### config.mk
export PLATFORM = asap7
export DESIGN_NAME = uart_tx_rx_loopback
export DESIGN_NICKNAME = d
export VERILOG_FILES = /design/src/rtl/uart_tx_rx_loopback.sv
export SDC_FILE = /design/constraint.sdc
export NUM_CORES = 1
export LEC_CHECK = 0
export ABC_AREA = 1
export BUFFER_PORTS_ARGS = -buffer_cell BUFx2_ASAP7_75t_R
export CAP_MARGIN = 0
export CORE_MARGIN = 1.5
export CORE_UTILIZATION = 41
export CORNER = TC
export DETAILED_ROUTE_END_ITERATION = 8
export PLACE_DENSITY = 0.68
export SYNTH_ARGS = -nofsm -noshare
export SYNTH_HDL_FRONTEND = slang
export SYNTH_SLANG_ARGS = --single-unit
### constraint.sdc
# times in ps, capacitances in fF
create_clock -name CLK -period 310 [get_ports CLK]
set_clock_uncertainty 5 [all_clocks]
set_input_delay 62 -clock CLK [delete_from_list [all_inputs] [get_ports CLK]]
set_output_delay 62 -clock CLK [all_outputs]
set_load 2 [all_outputs]
### src/rtl/uart_tx_rx_loopback.sv
// 8N1 UART transmitter and receiver joined by an internal serial line.
// Bring-up vehicle: proves TX framing and RX baud timing agree without pins.
//
// TX state | meaning
// ---------+-----------------------------------------------
// IDLE     | line high, waiting for TX_ENA
// START    | driving start bit (0) for one bit period
// DATA     | driving data bits LSB first, one bit period each
// STOP     | driving stop bit (1), TX_DONE set on exit
//
// RX state | meaning
// ---------+-----------------------------------------------
// IDLE     | waiting for the line to fall
// START    | half-bit wait, confirm start bit at mid-bit
// DATA     | sampling 8 data bits at mid-bit
// STOP     | sampling stop bit, load RX_DOUT if valid
// REST     | waiting out the rest of the stop bit
module uart_tx_rx_loopback #(
    parameter int CLKS_PER_BIT = 16
) (
    input  logic       CLK,
    input  logic       RESET,
    input  logic [7:0] TX_DIN,
    input  logic       TX_ENA,
    output logic       TX_DONE,
    output logic       RX_DONE,
    output logic [7:0] RX_DOUT
);

    localparam int CNT_W = $clog2(CLKS_PER_BIT);

    localparam logic [CNT_W-1:0] BIT_LAST  = CNT_W'(CLKS_PER_BIT - 1);
    localparam logic [CNT_W-1:0] HALF_LAST = CNT_W'(CLKS_PER_BIT / 2 - 1);
    localparam logic [CNT_W-1:0] STOP_REM  = CNT_W'(CLKS_PER_BIT / 2 - 2);
    localparam logic [CNT_W-1:0] CNT_ONE   = CNT_W'(1);

    localparam logic [1:0] TX_IDLE  = 2'd0;
    localparam logic [1:0] TX_START = 2'd1;
    localparam logic [1:0] TX_DATA  = 2'd2;
    localparam logic [1:0] TX_STOP  = 2'd3;

    localparam logic [2:0] RX_IDLE  = 3'd0;
    localparam logic [2:0] RX_START = 3'd1;
    localparam logic [2:0] RX_DATA  = 3'd2;
    localparam logic [2:0] RX_STOP  = 3'd3;
    localparam logic [2:0] RX_REST  = 3'd4;

    logic [1:0]       r_tx_state;
    logic [CNT_W-1:0] r_tx_cnt;
    logic [2:0]       r_tx_idx;
    logic [7:0]       r_tx_shift;
    logic             r_tx_line;
    logic             r_tx_done;

    logic [2:0]       r_rx_state;
    logic [CNT_W-1:0] r_rx_cnt;
    logic [2:0]       r_rx_idx;
    logic [7:0]       r_rx_shift;
    logic [7:0]       r_rx_dout;
    logic             r_rx_done;

    logic             w_line;

    assign w_line  = r_tx_line;
    assign TX_DONE = r_tx_done;
    assign RX_DONE = r_rx_done;
    assign RX_DOUT = r_rx_dout;

    always_ff @(posedge CLK or negedge RESET) begin
        if (!RESET) begin
            r_tx_state <= TX_IDLE;
            r_tx_cnt   <= '0;
            r_tx_idx   <= '0;
            r_tx_shift <= '0;
            r_tx_line  <= 1'b1;
            r_tx_done  <= 1'b0;
        end else begin
            case (r_tx_state)
                TX_IDLE: begin
                    r_tx_line <= 1'b1;
                    if (TX_ENA) begin
                        r_tx_shift <= TX_DIN;
                        r_tx_done  <= 1'b0;
                        r_tx_line  <= 1'b0;
                        r_tx_cnt   <= BIT_LAST;
                        r_tx_state <= TX_START;
                    end
                end
                TX_START: begin
                    if (r_tx_cnt != '0) begin
                        r_tx_cnt <= r_tx_cnt - CNT_ONE;
                    end else begin
                        r_tx_line  <= r_tx_shift[0];
                        r_tx_shift <= {1'b0, r_tx_shift[7:1]};
                        r_tx_idx   <= '0;
                        r_tx_cnt   <= BIT_LAST;
                        r_tx_state <= TX_DATA;
                    end
                end
                TX_DATA: begin
                    if (r_tx_cnt != '0) begin
                        r_tx_cnt <= r_tx_cnt - CNT_ONE;
                    end else begin
                        r_tx_cnt <= BIT_LAST;
                        if (r_tx_idx == 3'd7) begin
                            r_tx_line  <= 1'b1;
                            r_tx_state <= TX_STOP;
                        end else begin
                            r_tx_line  <= r_tx_shift[0];
                            r_tx_shift <= {1'b0, r_tx_shift[7:1]};
                            r_tx_idx   <= r_tx_idx + 3'd1;
                        end
                    end
                end
                TX_STOP: begin
                    if (r_tx_cnt != '0) begin
                        r_tx_cnt <= r_tx_cnt - CNT_ONE;
                    end else begin
                        r_tx_done  <= 1'b1;
                        r_tx_state <= TX_IDLE;
                    end
                end
                default: r_tx_state <= TX_IDLE;
            endcase
        end
    end

    // RX returns to IDLE before the stop bit ends so a frame accepted right
    // after TX_DONE still has its start edge seen.
    always_ff @(posedge CLK or negedge RESET) begin
        if (!RESET) begin
            r_rx_state <= RX_IDLE;
            r_rx_cnt   <= '0;
            r_rx_idx   <= '0;
            r_rx_shift <= '0;
            r_rx_dout  <= '0;
            r_rx_done  <= 1'b0;
        end else begin
            case (r_rx_state)
                RX_IDLE: begin
                    if (!w_line) begin
                        r_rx_done  <= 1'b0;
                        r_rx_cnt   <= HALF_LAST;
                        r_rx_state <= RX_START;
                    end
                end
                RX_START: begin
                    if (r_rx_cnt != '0) begin
                        r_rx_cnt <= r_rx_cnt - CNT_ONE;
                    end else if (!w_line) begin
                        r_rx_idx   <= '0;
                        r_rx_cnt   <= BIT_LAST;
                        r_rx_state <= RX_DATA;
                    end else begin
                        r_rx_state <= RX_IDLE;
                    end
                end
                RX_DATA: begin
                    if (r_rx_cnt != '0) begin
                        r_rx_cnt <= r_rx_cnt - CNT_ONE;
                    end else begin
                        r_rx_shift <= {w_line, r_rx_shift[7:1]};
                        r_rx_cnt   <= BIT_LAST;
                        if (r_rx_idx == 3'd7) begin
                            r_rx_state <= RX_STOP;
                        end else begin
                            r_rx_idx <= r_rx_idx + 3'd1;
                        end
                    end
                end
                RX_STOP: begin
                    if (r_rx_cnt != '0) begin
                        r_rx_cnt <= r_rx_cnt - CNT_ONE;
                    end else begin
                        if (w_line) begin
                            r_rx_dout <= r_rx_shift;
                            r_rx_done <= 1'b1;
                        end
                        r_rx_cnt   <= STOP_REM;
                        r_rx_state <= RX_REST;
                    end
                end
                RX_REST: begin
                    if (r_rx_cnt != '0) begin
                        r_rx_cnt <= r_rx_cnt - CNT_ONE;
                    end else begin
                        r_rx_state <= RX_IDLE;
                    end
                end
                default: r_rx_state <= RX_IDLE;
            endcase
        end
    end

endmodule

### Yosys cells after proc, flatten, opt, wreduce, memory -nomap -nowiden

Cells that the tools add are included.

| storage, ports and cells | value |
|---|---|
| register bits after elaboration | 46 |
| output and inout port bits | 10 |

| cells by class | value |
|---|---|
| add/sub/neg operators | 4 |
| equality and inequality tests | 27 |
| mux-type cells | 51 |
| bitwise gates (word level) | 1 |
| reductions and logical operators | 23 |

Operator list:

| cell | number |
|---|---|
| 2-to-1 mux 3 bit | 13 |
| 2-to-1 mux 4 bit | 9 |
| inequality test 2 bit (second input constant) | 17 |
| 2-to-1 mux 8 bit | 4 |
| one-hot mux 8 bit (3 select lines) | 1 |
| one-hot mux 4 bit (5 select lines) | 1 |
| one-hot mux 3 bit (5 select lines) | 1 |
| AND reduction 5 bit | 3 |
| 2-to-1 mux 2 bit | 6 |
| one-hot mux 3 bit (2 select lines) | 2 |
| one-hot mux 4 bit (3 select lines) | 1 |
| AND reduction 4 bit | 3 |
| == test 3 bit (second input constant) | 3 |
| 2-to-1 mux 1 bit | 9 |
| AND reduction 3 bit | 3 |
| one-hot mux 2 bit (4 select lines) | 1 |
| nonzero test 2 bit | 4 |
| nonzero test 4 bit | 2 |
| subtractor 4 x 1 -> 4 bit (second input constant) | 2 |
| adder 3 x 1 -> 3 bit (second input constant) | 2 |
| == test 3 x 2 -> 1 bit (second input constant) | 2 |
| AND reduction 6 bit | 1 |
| nonzero test 5 bit | 1 |
| == test 2 bit (second input constant) | 2 |
| other kinds (11) | 13 |

### Logic depth before layout (Yosys ltp)

Gate-level depths: netlist (run 1).

| logic depth | value |
|---|---|
| word-level depth | 4 |
| depth in mapped cells | 10 |
| depth with buffers taken out | 9 |

### Worst setup path before layout (run 1)

OpenSTA, ideal clock, no wires.

| timing | value |
|---|---|
| path type | reg2reg |
| from | register r_tx_state[0] |
| to | register r_tx_shift[5] |
| setup time | 22.4 ps |
| data arrival time | 245.0 ps |
| path slack | 37.6 ps |
| cell stages (with the launch flop) | 9 |
| path buffers | 1 |
| clock period less this slack | 272.4 ps |
| cell sequence | DFFASRHQNx1 > INVx4 > NOR2x2 > INVx2 > NAND2x2 > AOI22x1 > BUFx6f > NOR2x2 > AOI21x1 |

| on the way | value |
|---|---|
| word-level cells in the longest chain between the ends | 3 |
| elaborated cells on any way between the ends | 10 |

RTL lines:

| item | RTL line | RTL |
|---|---|---|
| start, declared | 48 | `logic [1:0] r_tx_state;` |
| start signal, assigned | 71 | `r_tx_state <= TX_IDLE;` |
| start signal, assigned | 86 | `r_tx_state <= TX_START;` |
| start signal, assigned | 97 | `r_tx_state <= TX_DATA;` |
| == test 2 bit (tied with other cells) | 78 | `case (r_tx_state)` |
| inequality test 2 bit (no source line) or nonzero test 3 bit (tied branches) | -- |  |
| AND reduction 5 bit (no source line) | -- |  |
| end signal, assigned | 94 | `r_tx_shift <= {1'b0, r_tx_shift[7:1]};` |
| end signal, assigned | 110 | `r_tx_shift <= {1'b0, r_tx_shift[7:1]};` |
| end, declared | 51 | `logic [7:0] r_tx_shift;` |

Several ways; a longest one is shown, not always the timed one.
A chain may end at the register's enable or synchronous reset.

### Worst setup path after layout (run 1)

| timing | value |
|---|---|
| from | register r_rx_state[2] |
| to | register r_rx_state[1] |

| on the way | value |
|---|---|
| word-level cells in the longest chain between the ends | 3 |
| elaborated cells on any way between the ends | 13 |

RTL lines:

| item | RTL line | RTL |
|---|---|---|
| start, declared | 55 | `logic [2:0] r_rx_state;` |
| start signal, assigned | 132 | `r_rx_state <= RX_IDLE;` |
| start signal, assigned | 144 | `r_rx_state <= RX_START;` |
| start signal, assigned | 153 | `r_rx_state <= RX_DATA;` |
| == test 3 x 2 -> 1 bit (tied with other cells) | 139 | `case (r_rx_state)` |
| inequality test 2 bit (no source line) | -- |  |
| AND reduction 6 bit (no source line) | -- |  |

Several ways; a longest one is shown, not always the timed one.

==> results of run 1 <==
final timing paths:
path | startpoint | to | cells after the start
worst min-delay path | TX_DIN[7] | r_tx_shift[7] | 3
worst max-delay path | r_rx_state[2] | r_rx_state[1] | 9
worst max register to register | r_rx_state[2] | r_rx_state[1] | 9
worst min register to register | r_rx_idx[2] | r_rx_idx[2] | 1
min in group asynchronous | RESET | r_rx_cnt[1] | 1
max in group asynchronous | RESET | r_tx_shift[0] | 2
layout make-up:
cell class                      count  share of cell area, %
Tap cell                           70                  4.490
Sequential cell                    46                  38.36
Timing Repair Buffer               28                  5.003
Inverter                           42                  4.426
Clock inverter                      3                 0.5452
Tie cell                           46                  4.426
Clock buffer                        5                 0.8018
Multi-Input combinational cell    182                  41.95
worst max-delay path, cell delays in order (launching register included):
cell and delay (ps):
DFFASRHQNx1 89, NAND2x2 24, INVx2 13, NAND2x1 17, NOR2x1 22, INVx2 24
NAND2x2 21, INVx2 16, NAND3x1 13, NAND2x1 12
cells by family after synthesis:
family	share of synthesized area [%]
other	0.1102
buffers and inverters	7.899
AND/OR/NAND/NOR	23.59
AO/OA/AOI/OAI	22.45
flip-flops	43.94
XOR/XNOR	2.021
sequential cells by signal, summed over array words and instances, names as in the netlist:
signal	count
RX_DONE	1
RX_DOUT	8
TX_DONE	1
r_rx_cnt	4
r_rx_idx	3
r_rx_shift	8
r_rx_state	3
r_tx_cnt	4
r_tx_idx	3
r_tx_line	1
r_tx_shift	8
r_tx_state	2
routing by layer:
| layer | vias to the layer above | wire, um | GRT usage [%] |
|---|---|---|---|
| M2 | 1337 | 242 | 10.19 |
| M5 | 0 | 14 | 1.094 |
| M4 | 15 | 27 | 1.427 |
| M7 | - | 0 | 0 |
| M3 | 58 | 299 | 9.908 |
| M6 | 0 | 0 | 0 |
| M1 | 993 | - | - |
Yosys cell counts (2+ instances only):
cell type    count  area share (%)
DFFASRHQNx1     46              44
NOR2x1          38             8.4
AO21x1          34             7.5
INVx1           34             3.7
OAI21x1         24             7.1
AOI21x1         18             5.3
NAND2x1         16             3.5
AND2x2           7             1.5
AND3x1           7             1.5
INVx2            6            0.88
NAND2x2          6             2.2
NAND3x1          6             2.4
BUFx6f           5             1.8
OA21x2           5             1.3
XNOR2x2          4             1.6
BUFx2            3            0.55
NOR2x2           3             1.1
NOR3x1           3             1.2
OR3x1            3            0.66
BUFx3            2            0.44
INVx4            2            0.44
through the flow:
step,utilization (%),std cells,worst slack (ps)
after floorplan,-,326,37.59
after global placement,48.56,414,42.20
after detailed placement,48.56,414,39.46
after CTS,49.22,422,32.40
after global routing,49.22,422,22.78
final,49.22,422,31.68
power groups by stage:
stage                     clock network (mW)  logic [mW]  registers, mW
after global placement                     0       0.422          0.269
after CTS                             0.0830       0.429          0.264
after detailed placement                   0       0.428          0.269
after global routing                  0.0889       0.450          0.268
after floorplan                            0       0.400          0.259
final                                 0.0812       0.426          0.264
==> run_results.csv, run 1 <==
group,metric,value,unit
status,run_status,"finished clean",
detailed_routing,post_drt_via_cell_ratio,5.694,
detailed_routing,routedWlPerCell,1.382,um
cts,clkLatencyLatePin,58,ps
cells_and_area,design_area,45.46,um^2
place,dp_hpwl,461.1,um
cells_and_area,area.sequential,17.44,um^2
pwr,pwr-share-seq,34.2,%
place,portBuffers,20,
worst_setup_path,crit_required,343,ps
global_route,grt_pass1_vias,2452,
sta,maxSlewViolCount,0,
cells_and_area,diodes,0,
logic_synthesis,ys_seq_area_share,43.94,%
detailed_routing,num_vias,2403,
sta,period_minus_slack,278.3,ps
place,gp_congestion,0.5621,
detailed_routing,dr.pass1.iters,3,
logic_synthesis,syn_avg_cell_area,0.1412,um^2
cells_and_area,nNetsFinal,362,
cells_and_area,layout_common_cells,"46 x DFFASRHQNx1, 46 x TIEHIx1, 38 x NOR2x1",
detailed_routing,drtAntennaViolNets,0,
global_route,grt_pass1_wl,1054,um
place,placed_area,44.85,um^2
floorplanning,rows,35,
worst_hold_path,hold_class,"in -> reg",
pwr,peakVddDrop,3549,uV
cts,cts.repair.resized,0,
pwr,p_switching,366.5,uW
logic_synthesis,async_flop_share,100.0,%
pwr,pwr-share-clk,10.5,%
pwr,internal_power,404.5,uW
sta,finalHoldViolations,0,
worst_setup_path,startpoint_type,"flip-flop",
sta,setup_tns,0,ps
worst_setup_path,r2r_slack,32,ps
global_route,overflow,0,
worst_setup_path,critPathKind,"reg -> reg",
cts,postCtsSetupRepairBufs,0,
sta,rsz0062_at_grt,"false",
worst_setup_path,cp_max_fo,5,
logic_synthesis,synth_flop_cell,"DFFASRHQNx1",
logic_synthesis,netlist_area,39.69,um^2
cts,clockBufferDepth,2,
cts,cts_buffers,5,
floorplanning,die_area,164.8,um^2
sta,slew_headroom,55.51,%
cts,clock-sinks,46,
pwr,power.leakage,29.63,nW
job,maxCapViolations,0,
cells_and_area,multiInputGateArea,19.07,um^2
worst_setup_path,cp.arrival,312,ps
sta,fin_hold_ws,9.788,ps
cts,cts_tree,"built",
logic_synthesis,ys_ff_latch,46,
logic_synthesis,syn_inst,281,
cts,ctsHtreeMaxLevel,2,
floorplanning,io_pins,21,
cells_and_area,area_delta_synth_final,14.55,%
global_route,track_usage,4.677,%
logic_synthesis,yosysWarnings,1,
sta,worstMarginPinSlew,142.4,ps
pwr,p_sw_share,47.54,%
cts,cts_root_buf,"BUFx2",
floorplanning,initial_core_util,42.97,%
worst_setup_path,worstSetupEndpointType,"flip-flop",
sta,clock.fmax,3593,MHz
floorplanning,fp.dieW,12.84,um
pwr,p_per_area,16960,nW/um^2
pwr,power_frac_comb,55.3,%
sta,min_period_over_period,89.78,%
cells_and_area,nFillCells,513,
floorplanning,die_h,12.84,um
detailed_routing,drc,0,
floorplanning,fp.coreArea,92.36,um^2
global_route,grt_max_degree,32,
cts,clkTransAtPathRegs,44,ps
sta,finalSetupViolCount,0,
cts,cts_hold_buf,0,
detailed_routing,drtIter0Drc,109,
pwr,power.total,771.0,uW
detailed_routing,wl,583,um
logic_synthesis,synth.distinct_cells,30,
cells_and_area,final_layout_size_suffix_gt1_share,20.74,%
Power figures use the tool's default switching activity.
==> run 2: changes to the inputs <==
--- a/config.mk
+++ b/config.mk
@@ -9,10 +9,10 @@
 export BUFFER_PORTS_ARGS = -buffer_cell BUFx2_ASAP7_75t_R
 export CAP_MARGIN = 0
 export CORE_MARGIN = 1.5
-export CORE_UTILIZATION = 41
+export CORE_UTILIZATION = 60
 export CORNER = TC
 export DETAILED_ROUTE_END_ITERATION = 8
-export PLACE_DENSITY = 0.68
+export PLACE_DENSITY = 0.89
 export SYNTH_ARGS = -nofsm -noshare
 export SYNTH_HDL_FRONTEND = slang
 export SYNTH_SLANG_ARGS = --single-unit
==> run 2 against run 1 <==
- clock power is 5.0% higher
- largest power group unchanged
- worst hold slack worse by 2.4 ps
- global-route usage is 1.6 points higher
==> run_results.csv, run 2 (synthesis gave the netlist of run 1 again) <==
group,metric,value,unit
detailed_routing,num_vias,2491,
global_route,track_usage,6.228,%
floorplanning,initial_core_util,62.58,%
pwr,peakVddDrop,4150,uV
cells_and_area,layout_common_cells,"46 x DFFASRHQNx1, 46 x TIEHIx1, 38 x NOR2x1",
sta,maxSlewViolCount,0,
floorplanning,die_h,11.13,um
worst_setup_path,crit_required,345,ps
cells_and_area,final_layout_size_suffix_gt1_share,20.96,%
cts,clock-sinks,46,
sta,min_period_over_period,92.64,%
worst_setup_path,r2r_start,"r_tx_state[0]",
worst_setup_path,critPathKind,"reg -> reg",
detailed_routing,wl,592,um
cts,ctsHtreeMaxLevel,2,
cts,cts_hold_buf,0,
cells_and_area,diodes,0,
detailed_routing,post_drt_via_cell_ratio,6.061,
cts,cts_buffers,5,
detailed_routing,drtAntennaViolNets,0,
place,placed_area,44.47,um^2
floorplanning,fp.dieW,11.13,um
floorplanning,rows,29,
global_route,grt_max_degree,25,
worst_setup_path,cp.arrival,323,ps
worst_setup_path,worstSetupEndpointType,"flip-flop",
cts,cts.repair.resized,0,
floorplanning,die_area,123.9,um^2
cells_and_area,nNetsFinal,363,
sta,clock.fmax,3482,MHz
sta,slew_headroom,64.69,%
sta,finalSetupViolCount,0,
cts,cts_root_buf,"BUFx2",
cts,postCtsSetupRepairBufs,0,
global_route,grt_pass1_wl,1032,um
worst_setup_path,r2r-end,"r_tx_shift[4]",
floorplanning,io_pins,21,
detailed_routing,dr.pass1.iters,4,
worst_setup_path,r2r_slack,23,ps
place,gp_congestion,0.5326,
detailed_routing,drc,0,
worst_hold_path,hold_class,"in -> async",
place,dp_hpwl,468.1,um
status,run_status,"finished clean",
global_route,grt_pass1_vias,2356,
detailed_routing,drtIter0Drc,34,
worst_setup_path,cp_max_fo,15,
global_route,overflow,0,
cells_and_area,design_area,45.14,um^2
cells_and_area,area_delta_synth_final,13.74,%
cts,clkTransAtPathRegs,45,ps
place,portBuffers,20,
pwr,power.leakage,29.72,nW
cts,clockBufferDepth,2,
job,maxCapViolations,0,
cts,cts_tree,"built",
detailed_routing,routedWlPerCell,1.440,um
pwr,p_per_area,17150,nW/um^2
sta,finalHoldViolations,0,
worst_setup_path,startpoint_type,"flip-flop",
cts,clkLatencyLatePin,59,ps
sta,setup_tns,0,ps
worst_setup_path,rr_worst_depth,7,
floorplanning,fp.coreArea,63.42,um^2
sta,worstMarginPinSlew,113.0,ps
sta,period_minus_slack,287.2,ps
sta,rsz0062_at_grt,"false",
[run 2: layout make-up]
type,instances,area (um^2)
Tap cell,58,1.691
Clock buffer,5,0.3645
Sequential cell,46,17.44
Clock inverter,3,0.3062
Tie cell,46,2.012
Multi-Input combinational cell,182,19.07
Timing Repair Buffer,29,2.245
Inverter,42,2.012
Fill cell,310,18.28
[run 2: power breakdown]
part / total (mW) / switching (mW) / internal [mW]
logic: 0.424 / 0.253 / 0.170
clock network: 0.0853 / 0.0627 / 0.0227
registers: 0.265 / 0.0550 / 0.210
total: 0.774 / 0.371 / 0.403
[run 2: worst max-delay path by stage]
stage          slack, ps       endpoint           from
3_5_place_dp          26  r_tx_shift[3]  r_tx_state[0]
2_1_floorplan         38  r_tx_shift[5]  r_tx_state[0]
3_3_place_gp          32  r_rx_state[0]  r_rx_state[2]
5_1_grt               15  r_tx_shift[4]  r_tx_state[0]
4_1_cts               26  r_tx_shift[4]  r_tx_state[0]
6_report              23  r_tx_shift[4]  r_tx_state[0]
[run 2: per-layer routing]
layer  GRT usage, %  routed length [um]  vias up
M7                0                   0        -
M6                0                   0        0
M5            1.509                  16        0
M4            1.656                  39       19
M3            13.56                 315      110
M2            13.30                 220     1367
M1                -                   -      995
[run 2: critical path, cell delays in order, from the launching register on]
cell and delay, ps:
DFFASRHQNx1 90, INVx4 19, NOR2x2 19, OAI21x1 29, AOI22x1 21, BUFx3 45, NOR2x1 22, AOI21x1 15
[run 2: metrics by stage]
step	std cells	hold WS (ps)	setup WS, ps	total power, mW	util [%]
floorplan	326	30.33	37.59	0.6587	-
global placement	403	50.66	32.14	0.6842	70.11
detailed placement	403	51.26	25.93	0.6936	70.11
CTS	411	7.135	25.88	0.7754	71.17
global route	411	7.447	15.06	0.8046	71.17
finish	411	7.418	22.81	0.7739	71.17
==> run 3: changes to the inputs <==
--- a/config.mk
+++ b/config.mk
@@ -8,7 +8,6 @@
 export ABC_AREA = 1
 export BUFFER_PORTS_ARGS = -buffer_cell BUFx2_ASAP7_75t_R
 export CAP_MARGIN = 0
-export CORE_MARGIN = 1.5
 export CORE_UTILIZATION = 60
 export CORNER = TC
 export DETAILED_ROUTE_END_ITERATION = 8
==> run 3 against run 2 <==
- setup slack got worse by 4.6 ps
- count of clock-buffer cells in the layout did not move
- worst hold slack got worse by 1.3 ps
- wire length fell by 2.7%
- cell count did not move
- cell area did not move
- flip-flop and latch count did not move
==> run_results.csv, run 3 (synthesis gave the netlist of run 1 again) <==
group,metric,value,unit
sta,maxSlewViolCount,0,
global_route,grt_pass1_wl,997,um
floorplanning,fp.coreArea,63.42,um^2
cts,cts_buffers,5,
floorplanning,die_h,10.13,um
pwr,p_per_area,17150,nW/um^2
worst_setup_path,cp_common_cell,"INVx2",
cells_and_area,final_util,71.17,%
worst_setup_path,r2r_start,"r_rx_state[2]",
detailed_routing,routedWlPerCell,1.401,um
worst_setup_path,startpoint_type,"flip-flop",
sta,slew_headroom,67.33,%
sta,layout_setup_ws,18.19,ps
place,placed_area,44.47,um^2
worst_setup_path,critPathKind,"reg -> reg",
cells_and_area,design_area,45.14,um^2
pwr,p_sw_share,47.94,%
detailed_routing,drtAntennaViolNets,0,
worst_setup_path,cp.arrival,327,ps
worst_setup_path,crit_required,345,ps
cells_and_area,area_delta_synth_final,13.74,%
worst_setup_path,worstSetupEndpointType,"flip-flop",
status,run_status,"finished clean",
pwr,p_switching,371.1,uW
sta,setup_tns,0,ps
global_route,track_usage,7.568,%
sta,finalSetupViolCount,0,
sta,period_minus_slack,291.8,ps
pwr,power.total,774.1,uW
sta,finalHoldViolations,0,
cts,cts_hold_buf,0,
place,pre_cts_ws,26.48,ps
worst_setup_path,cpPeakStageDelay,98,ps
cts,cts.repair.resized,0,
place,dp_hpwl,461.4,um
place,gp_congestion,0.5440,
cells_and_area,nFillCells,326,
cts,ctsHtreeMaxLevel,2,
cells_and_area,diodes,0,
pwr,power.leakage,29.72,nW
pwr,power_frac_comb,54.9,%
floorplanning,rows,29,
worst_setup_path,rr_worst_depth,9,
sta,fin_hold_ws,6.096,ps
cells_and_area,area.sequential,17.44,um^2
detailed_routing,drc,0,
worst_setup_path,crit_path_cell_trace,"NAND2x2 > INVx2 > NAND2x1 > NOR2x1 > INVx2 > NAND2x2 > INVx2 > NAND3x1 > NAND2x1",
sta,rsz0062_at_grt,"false",
detailed_routing,wl,576,um
worst_setup_path,cpMaxStageDelayCell,"DFFASRHQNx1",
cts,clockBufferDepth,2,
worst_setup_path,crit_family,"simple AND/OR/NAND/NOR gates",
job,maxCapViolations,0,
global_route,grt_max_degree,25,
pwr,pwr-share-clk,11.1,%
worst_setup_path,r2r_slack,18,ps
worst_setup_path,r2r-end,"r_rx_state[1]",
sta,min_period_over_period,94.13,%
global_route,grt_pass1_vias,2393,
worst_setup_path,cp_max_fo,5,
detailed_routing,post_drt_via_cell_ratio,6.083,
place,portBuffers,20,
cts,clock-sinks,46,
sta,clock.fmax,3427,MHz
cts,clkTransAtPathRegs,47,ps
detailed_routing,num_vias,2500,
floorplanning,fp.dieW,10.13,um
place,numPlacedInstances,403,
cts,clkLatencyLatePin,58,ps
sta,worstMarginPinSlew,104.5,ps
cts,cts_tree,"built",
pwr,peakVddDrop,5334,uV
cells_and_area,nNetsFinal,363,
detailed_routing,dr.pass1.iters,3,
cells_and_area,final_layout_size_suffix_gt1_share,20.96,%
cts,cts_root_buf,"BUFx2",
worst_hold_path,hold_class,"in -> async",
cells_and_area,stdcell_count,411,
worst_setup_path,cp.depth,9,
pwr,pwr-share-seq,34.0,%
detailed_routing,drtIter0Drc,51,
floorplanning,initial_core_util,62.58,%
global_route,overflow,0,
cells_and_area,multiInputGateArea,19.07,um^2
pwr,internal_power,402.9,uW
worst_setup_path,crit_buf_inv,3,
floorplanning,io_pins,21,
cells_and_area,layout_common_cells,"46 x DFFASRHQNx1, 46 x TIEHIx1, 38 x NOR2x1",
floorplanning,die_area,102.7,um^2
cts,postCtsSetupRepairBufs,0,
## run 3: cell counts in the layout (fill, tap and decap cells not counted)
No cell type changed its count.
## run 3: final cells by class
class                   count  area share, %
well taps                  58          3.747
repair buffers             29          4.974
clock inverters             3         0.6783
clock buffers               5         0.8075
flip-flops and latches     46          38.63
inverters                  42          4.457
tie cells                  46          4.457
multi-input cells         182          42.25
## run 3: worst max path at each step
stage                             start       endpoint  slack [ps]
final                     r_rx_state[2]  r_rx_state[1]          18
after detailed placement  r_rx_state[2]  r_rx_state[1]          26
after CTS                 r_rx_state[2]  r_rx_state[1]          19
after floorplan           r_tx_state[0]  r_tx_shift[5]          38
after global routing      r_rx_state[2]  r_rx_state[1]          10
after global placement    r_rx_state[2]  r_rx_state[0]          29
## run 3: layer usage
metal	wire [um]	vias up	GRT usage [%]	part of all wire [%]
M3	306	121	16.37	53
M6	0	0	0	0
M4	47	18	1.987	8.2
M7	0	-	0	0
M1	-	995	-	-
M5	16	0	2.113	2.8
M2	205	1366	16.27	36
## run 3: worst register-to-register path, stage delays in order (launching register included)
cell and delay, ps:
DFFASRHQNx1 98, NAND2x2 27, INVx2 14, NAND2x1 18
NOR2x1 22, INVx2 24, NAND2x2 23, INVx2 17
NAND3x1 14, NAND2x1 13
## run 3: power groups by stage
| stage | registers, mW | clock network [mW] | logic [mW] |
|---|---|---|---|
| floorplan | 0.259 | 0 | 0.400 |
| detailed placement | 0.269 | 0 | 0.426 |
| global route | 0.267 | 0.0916 | 0.446 |
| finish | 0.263 | 0.0859 | 0.425 |
| CTS | 0.264 | 0.0868 | 0.426 |
| global placement | 0.268 | 0 | 0.417 |
